### src/rtl/axi4_lite_cmd_sequencer.sv
// axi4_lite_cmd_sequencer: FIFO-buffered command issuer for the AXI4-Lite top.
// Optional read timeout enabled by defining AXIL_SEQ_TIMEOUT_EN.
module axi4_lite_cmd_sequencer #(
  parameter int DATA_WIDTH = 32,
  parameter int ADDRESS    = 32,
  parameter int DEPTH      = 4,
  parameter int WR_WAIT    = 8,
  parameter int RD_TIMEOUT = 64
) (
  input  logic                   ACLK,
  input  logic                   ARESETN,
  input  logic                   cmd_valid,
  output logic                   cmd_ready,
  input  logic                   cmd_write,
  input  logic [ADDRESS-1:0]     cmd_addr,
  input  logic [DATA_WIDTH-1:0]  cmd_wdata,
  output logic                   read_s,
  output logic                   write_s,
  output logic [ADDRESS-1:0]     address,
  output logic [DATA_WIDTH-1:0]  W_data,
  input  logic [DATA_WIDTH-1:0]  read_data_out,
  input  logic                   read_valid_out,
  output logic                   rsp_valid,
  input  logic                   rsp_ready,
  output logic                   rsp_write,
  output logic [DATA_WIDTH-1:0]  rsp_rdata,
  output logic                   rsp_err,
  output logic                   busy,
  output logic [$clog2(DEPTH):0] cmd_count
);
  localparam int AW = $clog2(DEPTH);
  localparam int NW = AW + 1;
  localparam int CW = $clog2(WR_WAIT > RD_TIMEOUT ? WR_WAIT : RD_TIMEOUT) + 1;
  localparam logic [2:0] IDLE = 3'd0, ISSUE = 3'd1, WAIT_RD = 3'd2, WAIT_WR = 3'd3, RESP = 3'd4;
  logic [2:0] state;
  logic [AW-1:0] wp, rp;
  logic fifo_write [DEPTH];
  logic [ADDRESS-1:0] fifo_addr [DEPTH];
  logic [DATA_WIDTH-1:0] fifo_wdata [DEPTH];
  logic cmd_w;
  logic [CW-1:0] cnt;
  logic push, pop;
  assign cmd_ready = cmd_count < NW'(DEPTH);
  assign push = cmd_valid && cmd_ready;
  assign pop = state == IDLE && cmd_count != '0;
  assign read_s = state == ISSUE && !cmd_w;
  assign write_s = state == ISSUE && cmd_w;
  assign rsp_valid = state == RESP;
  assign busy = state != IDLE;
  // command storage; contents need no reset since occupancy gates every read
  always_ff @(posedge ACLK) begin
    if (push) begin
      fifo_write[wp] <= cmd_write;
      fifo_addr[wp] <= cmd_addr;
      fifo_wdata[wp] <= cmd_wdata;
    end
  end
  // FIFO pointers and occupancy; pointers wrap naturally at DEPTH
  always_ff @(posedge ACLK or negedge ARESETN) begin
    if (!ARESETN) begin
      wp <= '0;
      rp <= '0;
      cmd_count <= '0;
    end else begin
      if (push) wp <= wp + 1'b1;
      if (pop) rp <= rp + 1'b1;
      cmd_count <= cmd_count + NW'(push) - NW'(pop);
    end
  end
  // issue FSM: one command in flight, response held until the client takes it
  always_ff @(posedge ACLK or negedge ARESETN) begin
    if (!ARESETN) begin
      state <= IDLE;
      cmd_w <= 1'b0;
      address <= '0;
      W_data <= '0;
      cnt <= '0;
      rsp_write <= 1'b0;
      rsp_rdata <= '0;
      rsp_err <= 1'b0;
    end else begin
      case (state)
        IDLE: if (pop) begin
          cmd_w <= fifo_write[rp];
          address <= fifo_addr[rp];
          W_data <= fifo_wdata[rp];
          state <= ISSUE;
        end
        ISSUE: begin
          cnt <= cmd_w ? CW'(WR_WAIT - 1) : CW'(RD_TIMEOUT - 2);
          state <= cmd_w ? WAIT_WR : WAIT_RD;
        end
        WAIT_RD: if (read_valid_out) begin
          rsp_write <= 1'b0;
          rsp_rdata <= read_data_out;
          rsp_err <= 1'b0;
          state <= RESP;
        end
`ifdef AXIL_SEQ_TIMEOUT_EN
        else if (cnt == '0) begin
          rsp_write <= 1'b0;
          rsp_rdata <= '0;
          rsp_err <= 1'b1;
          state <= RESP;
        end else cnt <= cnt - 1'b1;
`endif
        WAIT_WR: if (cnt == '0) begin
          rsp_write <= 1'b1;
          rsp_rdata <= '0;
          rsp_err <= 1'b0;
          state <= RESP;
        end else cnt <= cnt - 1'b1;
        RESP: if (rsp_ready) state <= IDLE;
        default: state <= IDLE;
      endcase
    end
  end
endmodule

### config.mk
export PLATFORM = ihp-sg13g2
export DESIGN_NAME = axi4_lite_cmd_sequencer
export DESIGN_NICKNAME = d
export VERILOG_FILES = /design/src/rtl/axi4_lite_cmd_sequencer.sv
export SDC_FILE = /design/constraint.sdc
export NUM_CORES = 1
export LEC_CHECK = 0
export ABC_AREA = 1
export CORE_MARGIN = 20
export CORE_UTILIZATION = 56
export CTS_CLUSTER_DIAMETER = 30
export CTS_CLUSTER_SIZE = 5
export DETAILED_ROUTE_END_ITERATION = 16
export DONT_BUFFER_PORTS = 1
export PLACE_DENSITY = 0.81
export SETUP_SLACK_MARGIN = 0.1
export SYNTH_ARGS = -nofsm -noshare
export SYNTH_HDL_FRONTEND = slang
export SYNTH_SLANG_ARGS = --single-unit
export TNS_END_PERCENT = 100
### constraint.sdc
create_clock -name ACLK -period 1.1 [get_ports ACLK]
set_input_delay 0.22 -clock ACLK [delete_from_list [all_inputs] [get_ports ACLK]]
set_output_delay 0.22 -clock ACLK [all_outputs]
set_load 0.03 [all_outputs]
==> flow_summary_export.csv, run 1 <==
group,metric,value,unit
die,nWellTaps,0,
logic_synthesis,yosys.cell_types.count,26,
power_and_ir_drop,power_frac_clock,0.299,
die,die_h,272.6,µm
cts,numClockSinks,375,
sta,finalMaxSlewViolations,0,
logic_synthesis,avgSynthCellArea,17.39,µm²
setup_path,start_kind,"flip-flop",
setup_path,worstPathRequired,1.41,ns
setup_path,crit_fanout,4,
place,gp_congestion,0.5040,
worst_hold_path,hp-class,"in -> async",
sta,setup_viol,377,
cells_and_area,fillers,732,
power_and_ir_drop,comb_power_share,0.320,
cells_and_area,drive_above_1_share,0.2623,
detailed_routing,dr_wl_metal3,39520,µm
sta,clock_skew,0.04387,ns
cells_and_area,layout_common_cells,"o21ai_1, dfrbpq_1, buf_16, tiehi, nand2_2",
die,num_rows,60,
cells_and_area,fin_util,0.9465,
die,die_area,74320,µm²
place,portBuffers,0,
power_and_ir_drop,power_frac_seq,0.381,
power_and_ir_drop,ir_worst_vdd,50.56,mV
die,start_util,0.5751,
sta,rsz0062_at_grt,"yes",
power_and_ir_drop,switchingPower,0.02629,W
place,place_ws,-0.1725,ns
detailed_routing,dr_wl_metal4,18730,µm
detailed_routing,viasPerCell,7.358,
die,die_w,272.6,µm
setup_path,critPathArrivalTime,1.80,ns
setup_path,timing.rr.start,"cnt[3]",
logic_synthesis,yosysWarnings,1,
cts,cts_tree,"done",
global_route,grtUsageTotal,0.1563,
global_route,grt_start_max_net_pins,98,
cts,clock-root-buffer,"buf_8",
power_and_ir_drop,p_int,0.05944,W
sta,worst-slew-pin-transition,0.3027,ns
cells_and_area,diodes,0,
cts,max-clock-path-buffers,3,
setup_path,critPathKind,"reg -> reg",
global_route,grt-ovfl-total,0,
sta,setup_slack,-0.3933,ns
sta,fmax,0.6697,GHz
sta,drv_fanout,1,
detailed_routing,wl_per_cell,44.82,µm
logic_synthesis,synthCells,1743,
sta,period_share,1.358,
power_and_ir_drop,p_total,0.08573,W
flow_run,maxCapViolations,0,
global_route,antenna_found_initial,0,
power_and_ir_drop,p_sw_frac,0.3067,
setup_path,crit_end,"cnt[5]",
global_route,grt_pass1_wl,132300,µm
sta,slew_headroom,0.8793,
power_and_ir_drop,p_leak,931.1,nW
die,ios,208,
sta,hold_violations,83,
detailed_routing,dr.pass1.iters,5,
detailed_routing,drcViolationCount,0,
cells_and_area,synthToLayoutAreaGrowth,64.57,%
sta,tns,-63.95,ns
logic_synthesis,ys_seq_elements,375,
setup_path,rr_endpoint,"cnt[5]",
detailed_routing,dr.first_iter.drc_count,2525,
cells_and_area,nNetsFinal,2591,
sta,worst_hold_slack,-0.08632,ns
setup_path,end_kind,"flip-flop",
detailed_routing,wirelength,115200,µm
logic_synthesis,seq_area_frac_synth,0.6062,
run_status,failed_checks,"negative hold slack, max-fanout violations, negative setup slack",
run_status,outcome,"finished with violations",
cells_and_area,final_common_cell,"o21ai_1",
cts,clk_latency,0.44,ns
die,core,52690,µm²
global_route,first_global_vias,16110,
setup_path,reg2reg_depth,11,
power_and_ir_drop,power_density,1719,nW/µm²
detailed_routing,wirelength_metal2,56620,µm
logic_synthesis,syn_area,30300,µm²
detailed_routing,ant_nets,0,
logic_synthesis,synth_ff_type,"dfrbpq_1",
detailed_routing,vias,18910,
cts,htree_levels,4,
place,place_hpwl,43060,µm
setup_path,crit_start,"cnt[3]",
cts,cts.clk_slew.worst_paths,0.02,ns
setup_path,rrSetupSlack,-0.39,ns
sta,fin_crit,1.493,ns
cts,numCtsBuffers,119,
[power groups by stage]
stage	clock [W]	sequential (W)	combinational (W)
global route	0.0260	0.0330	0.0285
finish	0.0256	0.0327	0.0274
global placement	0	0.0314	0.0139
detailed placement	0	0.0315	0.0146
floorplan	0	0.0306	0.00976
CTS	0.0245	0.0317	0.0210
[worst max-delay path, cell delays in order, from the launching register on]
cell and delay (ns):
dfrbpq_1 0.20, inv_1 0.08, nand3_1 0.15, nor2b_2 0.13, nand3_1 0.19, nand2_2 0.07, buf_1 0.09, buf_2 0.09
buf_8 0.08, nand2_2 0.08, buf_1 0.11, a21oi_2 0.09
[area by class of cell]
type                       count  area (µm²)  area share
clock inverter                56       355.6    0.007131
multi-input combinational   1086       10520      0.2110
tie                          261        1894     0.03798
clock buffer                 146        6231      0.1249
inverter                     154       878.2     0.01761
sequential                   375       18390      0.3688
timing repair buffer         492       11600      0.2325
[metrics by stage]
step                      cell area [µm²]  cells
final                               49870   2570
after global routing                49870   2570
after CTS                           47230   2493
after detailed placement            34030   2133
after global placement              34020   2131
after floorplan                     32340   2002
[metal layers]
layer   part of all wire  vias to the layer above  GRT usage
Metal1                 -                     7420          -
Metal2              0.49                     9338     0.4386
Metal3              0.34                     2104     0.1947
Metal4              0.16                       48    0.02014
Metal5            0.0027                        -          0
[how the worst min path moves through the flow]
stage	slack [ns]	from	cells after the start	end
2_1_floorplan	0.25	cnt[6]	2	cnt[6]
3_3_place_gp	0.26	cnt[6]	2	cnt[6]
3_5_place_dp	0.28	cnt[6]	2	cnt[6]
4_1_cts	0.004	ARESETN	0	W_data[8]
5_1_grt	-0.05	ARESETN	0	W_data[1]
6_report	-0.09	ARESETN	0	W_data[1]
[cells by family after synthesis]
| logic type | share of synthesized area |
|---|---|
| AOI/OAI and AO/OA | 0.1617 |
| and+or+nand+nor | 0.1259 |
| DFF | 0.6062 |
| buffers and inverters | 0.06317 |
| muxes | 0.03832 |
| xor gates and xnor gates | 0.004311 |
| other | 0.0004790 |
[state kept, by name, indices dropped and copies added, names as in the netlist, 4 cells and up]
signal,count
address,32
rsp_rdata,32
W_data,32
cnt,7
fifo_write,4
fifo_wdata,128
fifo_addr,128
[cells in the mapped netlist (5+ instances only)]
master | count | area, µm²
o21ai_1 | 465 | 4218
dfrbpq_1 | 375 | 18370
nand2_1 | 290 | 2105
inv_1 | 153 | 832.8
buf_1 | 113 | 820.1
nor2_1 | 73 | 529.8
a21oi_1 | 72 | 653.2
mux2_1 | 64 | 1161
nand2_2 | 59 | 642.3
nand4_1 | 33 | 359.3
nand3_1 | 8 | 72.58
xnor2_1 | 7 | 101.6
buf_2 | 5 | 45.36
buf_4 | 5 | 72.58
[repair_timing]
action | in CTS | in global routing
pin swaps | 52 | 67
setup endpoints to repair | 368 | 385
endpoints found under the hold margin | 281 | 4
resized for setup | 435 | 210
setup buffers | 59 | 67
hold buffers | 99 | 2
No activity file was read; power rests on OpenSTA's default activity.
==> run 2: changes to the inputs <==
--- a/config.mk
+++ b/config.mk
@@ -12,8 +12,10 @@
 export CTS_CLUSTER_SIZE = 5
 export DETAILED_ROUTE_END_ITERATION = 16
 export DONT_BUFFER_PORTS = 1
+export GPL_TIMING_DRIVEN = 0
 export PLACE_DENSITY = 0.81
 export SETUP_SLACK_MARGIN = 0.1
+export SKIP_LAST_GASP = 1
 export SYNTH_ARGS = -nofsm -noshare
 export SYNTH_HDL_FRONTEND = slang
 export SYNTH_SLANG_ARGS = --single-unit
==> run 2 against run 1 <==
Effect of this change:
- the run still ends with negative hold slack, max-fanout violations, negative setup slack unresolved
- final cell count grew 1.2%
- combinational power grew 9.1%
- non-clock buffer count up 32
- critical path type unchanged
- largest power group unchanged
- highest routed layer unchanged
==> flow_summary_export.csv, run 2 (synthesis gave the netlist of run 1 again) <==
group,metric,value,unit
global_route,antenna_found_initial,0,
detailed_routing,dr_wl_metal4,25610,µm
die,ios,208,
sta,worst-slew-pin-transition,0.3126,ns
detailed_routing,dr.pass1.iters,5,
cts,cts_tree,"done",
setup_path,critPathArrivalTime,1.72,ns
die,die_area,74320,µm²
die,die_h,272.6,µm
detailed_routing,wl_per_cell,50.19,µm
cells_and_area,postLayoutCellArea,50200,µm²
power_and_ir_drop,p_total,0.08841,W
detailed_routing,wirelength_metal2,58760,µm
cells_and_area,biggestRegsByFlops,"fifo_addr: 128 flops, fifo_wdata: 128 flops",
cells_and_area,drive_above_1_share,0.2665,
cells_and_area,diodes,0,
sta,period_share,1.339,
cts,numClockSinks,375,
cells_and_area,fin_util,0.9527,
setup_path,crit_start,"cmd_count[2]",
power_and_ir_drop,p_leak,917.9,nW
cells_and_area,synthToLayoutAreaGrowth,65.65,%
flow_run,maxCapViolations,0,
place,postPlaceCellArea,33200,µm²
cts,clk_latency,0.42,ns
place,place_hpwl,51790,µm
cells_and_area,fillers,709,
sta,hold_violations,100,
cts,max-clock-path-buffers,3,
setup_path,cp_num_buf_inv,7,
setup_path,end_kind,"flip-flop",
place,gp_congestion,0.5056,
sta,finalMaxSlewViolations,0,
setup_path,cp_slowest_cell,"dfrbpq_2",
sta,fmax,0.6789,GHz
setup_path,timing.rr.start,"cmd_count[2]",
setup_path,start_kind,"flip-flop",
die,start_util,0.5751,
detailed_routing,dr.first_iter.drc_count,2764,
cells_and_area,final_common_cell,"o21ai_1",
global_route,grt-ovfl-total,0,
cts,cts.clk_slew.worst_paths,0.02,ns
run_status,failed_checks,"negative hold slack, max-fanout violations, negative setup slack",
place,portBuffers,0,
cts,numCtsBuffers,124,
setup_path,slowest_delay,0.25,ns
setup_path,cp_cell_sequence,"inv_4 > nand2_2 > inv_4 > nand3_1 > buf_4 > buf_8 > buf_16 > buf_16 > buf_16 > o21ai_1",
sta,slew_headroom,0.8753,
detailed_routing,drcViolationCount,0,
die,die_w,272.6,µm
sta,setup_viol,377,
setup_path,critPathTopFamily,"buffers and inverters",
setup_path,cpMostUsedCell,"buf_16",
global_route,grt_start_max_net_pins,102,
die,num_rows,60,
worst_hold_path,hp-class,"in -> async",
power_and_ir_drop,ir_worst_vdd,69.81,mV
cells_and_area,layout_common_cells,"o21ai_1, dfrbpq_1, buf_16, tiehi, nand2_1",
global_route,grt_pass1_wl,143700,µm
setup_path,worstPathRequired,1.35,ns
detailed_routing,ant_nets,0,
sta,worst_hold_slack,-0.09215,ns
sta,rsz0062_at_grt,"yes",
cts,clock-root-buffer,"buf_8",
setup_path,critPathKind,"reg -> reg",
die,nWellTaps,0,
place,place_ws,-0.9754,ns
die,core,52690,µm²
sta,fin_crit,1.473,ns
global_route,grtUsageTotal,0.1732,
detailed_routing,viasPerCell,7.670,
sta,drv_fanout,1,
run_status,outcome,"finished with violations",
cells_and_area,nNetsFinal,2628,
detailed_routing,top_layer_used,"Metal5",
setup_path,crit_fanout,8,
sta,setup_slack,-0.3729,ns
detailed_routing,vias,19940,
detailed_routing,wirelength,130500,µm
power_and_ir_drop,power_density,1761,nW/µm²
sta,clock_skew,0.01159,ns
global_route,first_global_vias,16490,
cts,htree_levels,4,
detailed_routing,dr_wl_metal3,45490,µm
run 2: changes by cell type in the layout (fill, tap and decap cells not counted), moves of 5 or more:
cell,change
buf_8,+29
buf_16,-11
buf_1,+8
nand2_1,+8
nand2_2,-8
buf_2,+5
buf_4,+5
inv_1,-5
run 2: stage by stage:
| step | setup TNS, ns | instances |
|---|---|---|
| floorplan | -3.830 | 2002 |
| finish | -89.42 | 2600 |
| global route | -110.27 | 2600 |
| global placement | -88.34 | 2002 |
| detailed placement | -202.56 | 2121 |
| CTS | -42.95 | 2519 |
run 2: worst paths after layout:
check                               endpoint  slack [ns]  cells after the start
setup reg to reg           fifo_wdata[1][16]       -0.37                     10
hold / removal                     W_data[6]       -0.09                      0
setup / recovery           fifo_wdata[1][16]       -0.37                     10
max in group asynchronous         address[2]        0.34                      2
hold reg to reg                       cnt[6]        0.28                      2
min in group ACLK               rsp_rdata[4]        0.09                      3
run 2: final cells by class:
type	count	area, µm²	share of cell area
inverter	154	909.0	0.01811
multi-input combinational	1086	10510	0.2094
clock inverter	51	324.8	0.006470
tie	261	1894	0.03773
buffer	126	3433	0.06838
sequential	375	18390	0.3663
clock buffer	149	6252	0.1246
timing repair buffer	398	8486	0.1690
run 2: per-layer routing:
metal | vias to the layer above | track usage
Metal3 | 2542 | 0.2264
Metal1 | 7509 | -
Metal5 | - | 0
Metal2 | 9755 | 0.4588
Metal4 | 135 | 0.03644
run 2: repair_timing:
item,CTS,global route
hold buffers,98,2
pin swaps,51,66
setup buffers,100,77
endpoints found under the hold margin,289,5
setup endpoints to repair,378,381
resized for setup,556,329
run 2: power by group:
| part | total, W | internal [W] | switching [W] |
|---|---|---|---|
| registers | 0.0328 | 0.0274 | 0.00535 |
| logic | 0.0299 | 0.0146 | 0.0153 |
| clock network | 0.0258 | 0.0182 | 0.00752 |
==> run 3: changes to the inputs <==
--- a/config.mk
+++ b/config.mk
@@ -6,6 +6,7 @@
 export NUM_CORES = 1
 export LEC_CHECK = 0
 export ABC_AREA = 1
+export CORE_ASPECT_RATIO = 1.1
 export CORE_MARGIN = 20
 export CORE_UTILIZATION = 56
 export CTS_CLUSTER_DIAMETER = 30
@@ -13,6 +14,7 @@
 export DETAILED_ROUTE_END_ITERATION = 16
 export DONT_BUFFER_PORTS = 1
 export GPL_TIMING_DRIVEN = 0
+export HOLD_SLACK_MARGIN = 0.02
 export PLACE_DENSITY = 0.81
 export SETUP_SLACK_MARGIN = 0.1
 export SKIP_LAST_GASP = 1
==> run 3 against run 2 <==
Effect of this change:
- the run still ends with negative hold slack, max-fanout violations, negative setup slack unresolved
- final cell count up 0.19%
- non-clock buffer count increased by 13
- first-iteration DRC count grew 15%
- critical path depth is 2 higher
- total power rose by 1.8%
- register-to-register slack got worse by 0.18 ns
- maximum frequency shrank 11%
- clock-buffer cell count fell by 9
- via count grew 2.2%
- clock power is 2% lower
- critical path type unchanged
- largest power group unchanged
==> flow_summary_export.csv, run 3 (synthesis gave the netlist of run 1 again) <==
group,metric,value,unit
detailed_routing,wirelength_metal2,57340,µm
power_and_ir_drop,p_sw_frac,0.3226,
setup_path,rrSetupSlack,-0.56,ns
run_status,outcome,"finished with violations",
cts,numCtsBuffers,116,
place,place_hpwl,51400,µm
detailed_routing,wirelength,136100,µm
sta,worst-slew-pin-transition,0.3412,ns
global_route,first_global_vias,16290,
setup_path,timing.rr.start,"state[1]",
sta,fmax,0.6038,GHz
detailed_routing,dr_wl_metal3,46830,µm
power_and_ir_drop,switchingPower,0.02903,W
cts,cts_tree,"done",
global_route,antenna_found_initial,0,
die,nWellTaps,0,
setup_path,end_kind,"flip-flop",
sta,hold_violations,73,
detailed_routing,dr_wl_metal4,31000,µm
sta,slew_headroom,0.8639,
sta,drv_fanout,1,
cells_and_area,nNetsFinal,2633,
run_status,failed_checks,"negative hold slack, max-fanout violations, negative setup slack",
setup_path,critPathKind,"reg -> reg",
detailed_routing,ant_nets,0,
cts,clock-root-buffer,"buf_8",
die,start_util,0.5751,
power_and_ir_drop,p_int,0.06097,W
cells_and_area,biggestRegsByFlops,"fifo_addr: 128 flops, fifo_wdata: 128 flops",
setup_path,rr_endpoint,"rsp_rdata[7]",
die,ios,208,
detailed_routing,drcViolationCount,0,
cells_and_area,final_common_cell,"o21ai_1",
setup_path,worstPathRequired,1.40,ns
die,die_w,261.8,µm
global_route,grt-ovfl-total,0,
power_and_ir_drop,ir_worst_vdd,20.49,mV
detailed_routing,dr.first_iter.drc_count,3177,
setup_path,reg2reg_depth,12,
cts,cts.clk_slew.worst_paths,0.03,ns
power_and_ir_drop,comb_power_share,0.354,
global_route,grt_pass1_wl,137600,µm
global_route,grt_start_max_net_pins,80,
power_and_ir_drop,power_density,1779,nW/µm²
detailed_routing,dr.pass1.iters,7,
sta,finalMaxSlewViolations,0,
place,postPlaceCellArea,33200,µm²
sta,worst_hold_slack,-0.09710,ns
worst_hold_path,hp-class,"in -> async",
die,core,52700,µm²
cells_and_area,postLayoutCellArea,50600,µm²
detailed_routing,viasPerCell,7.821,
power_and_ir_drop,power_frac_seq,0.365,
setup_path,start_kind,"flip-flop",
die,die_area,74350,µm²
sta,rsz0062_at_grt,"yes",
die,num_rows,63,
setup_path,critPathArrivalTime,1.96,ns
die,die_h,284.0,µm
cells_and_area,synthToLayoutAreaGrowth,66.97,%
sta,fin_crit,1.656,ns
global_route,grtUsageTotal,0.1638,
detailed_routing,wl_per_cell,52.25,µm
sta,setup_slack,-0.5562,ns
place,gp_congestion,0.5474,
sta,clock_skew,0.02366,ns
sta,setup_viol,376,
cts,htree_levels,4,
sta,period_share,1.506,
cts,clk_latency,0.44,ns
setup_path,crit_start,"state[1]",
cts,numClockSinks,375,
cts,max-clock-path-buffers,3,
flow_run,maxCapViolations,0,
cells_and_area,layout_common_cells,"o21ai_1, dfrbpq_1, buf_16, tiehi, nand2_1",
sta,tns,-108.86,ns
place,portBuffers,0,
setup_path,crit_fanout,8,
power_and_ir_drop,p_leak,940.9,nW
detailed_routing,vias,20370,
power_and_ir_drop,power_frac_clock,0.280,
cells_and_area,drive_above_1_share,0.2597,
-- run 3: worst max path at each step --
| stage | end | cells past startpoint | slack, ns |
|---|---|---|---|
| floorplan | rsp_rdata[10] | 10 | -0.09 |
| global placement | address[12] | 7 | -0.51 |
| detailed placement | address[11] | 8 | -1.0 |
| CTS | fifo_addr[2][24] | 11 | -0.21 |
| global route | rsp_rdata[6] | 12 | -0.58 |
| finish | rsp_rdata[7] | 12 | -0.56 |
-- run 3: critical path, cell delays in order, from the launching register on --
cell,delay (ns)
dfrbpq_2,0.26
nor2b_1,0.19
buf_2,0.13
nand2_1,0.11
inv_2,0.09
buf_8,0.11
nand2_2,0.07
nand3_1,0.10
buf_8,0.13
buf_1,0.10
buf_8,0.09
nand2_2,0.08
nand2_2,0.06
-- run 3: layer usage --
metal,vias to the layer above,part of all wire,global-route usage
Metal3,2899,0.34,0.2100
Metal4,161,0.23,0.03629
Metal1,7483,-,-
Metal2,9831,0.42,0.4371
Metal5,-,0.0068,0.0008780
-- run 3: power by group through the flow --
stage / logic, W / clock network (W) / registers (W)
2_1_floorplan: 0.00976 / 0 / 0.0306
3_3_place_gp: 0.0126 / 0 / 0.0313
3_5_place_dp: 0.0141 / 0 / 0.0316
4_1_cts: 0.0211 / 0.0238 / 0.0316
5_1_grt: 0.0326 / 0.0255 / 0.0331
6_report: 0.0319 / 0.0252 / 0.0329
-- run 3: timing repair --
item / in CTS / in global routing
endpoints found under the hold margin: 312 / 7
setup buffers: 70 / 113
hold buffers: 101 / 2
gates resized for setup: 478 / 432
pin swaps: 60 / 92
endpoints found under the setup margin: 378 / 381
-- run 3: per-stage QoR --
| step | instances | hold slack, ns | util | power, W | worst slack, ns |
|---|---|---|---|---|---|
| after detailed placement | 2121 | 0.2632 | 0.6300 | 0.04567 | -0.9976 |
| after global routing | 2603 | -0.07709 | 0.9600 | 0.09117 | -0.5794 |
| after global placement | 2002 | 0.2627 | 0.6136 | 0.04397 | -0.5088 |
| final | 2605 | -0.09710 | 0.9602 | 0.09000 | -0.5562 |
| after floorplan | 2002 | 0.2490 | - | 0.04035 | -0.09295 |
| after CTS | 2482 | -0.01654 | 0.8646 | 0.07650 | -0.2053 |
-- run 3: cell type report --
type | instances | area [µm²]
diodes | 2 | 10.89
plain buffers | 126 | 3518
clock buffers | 140 | 6056
clock inverters | 50 | 306.6
fillers | 521 | 2097
inverters | 154 | 912.6
multi-input cells | 1086 | 10450
flip-flops and latches | 375 | 18390
tie cells | 261 | 1894
repair buffers | 411 | 9057
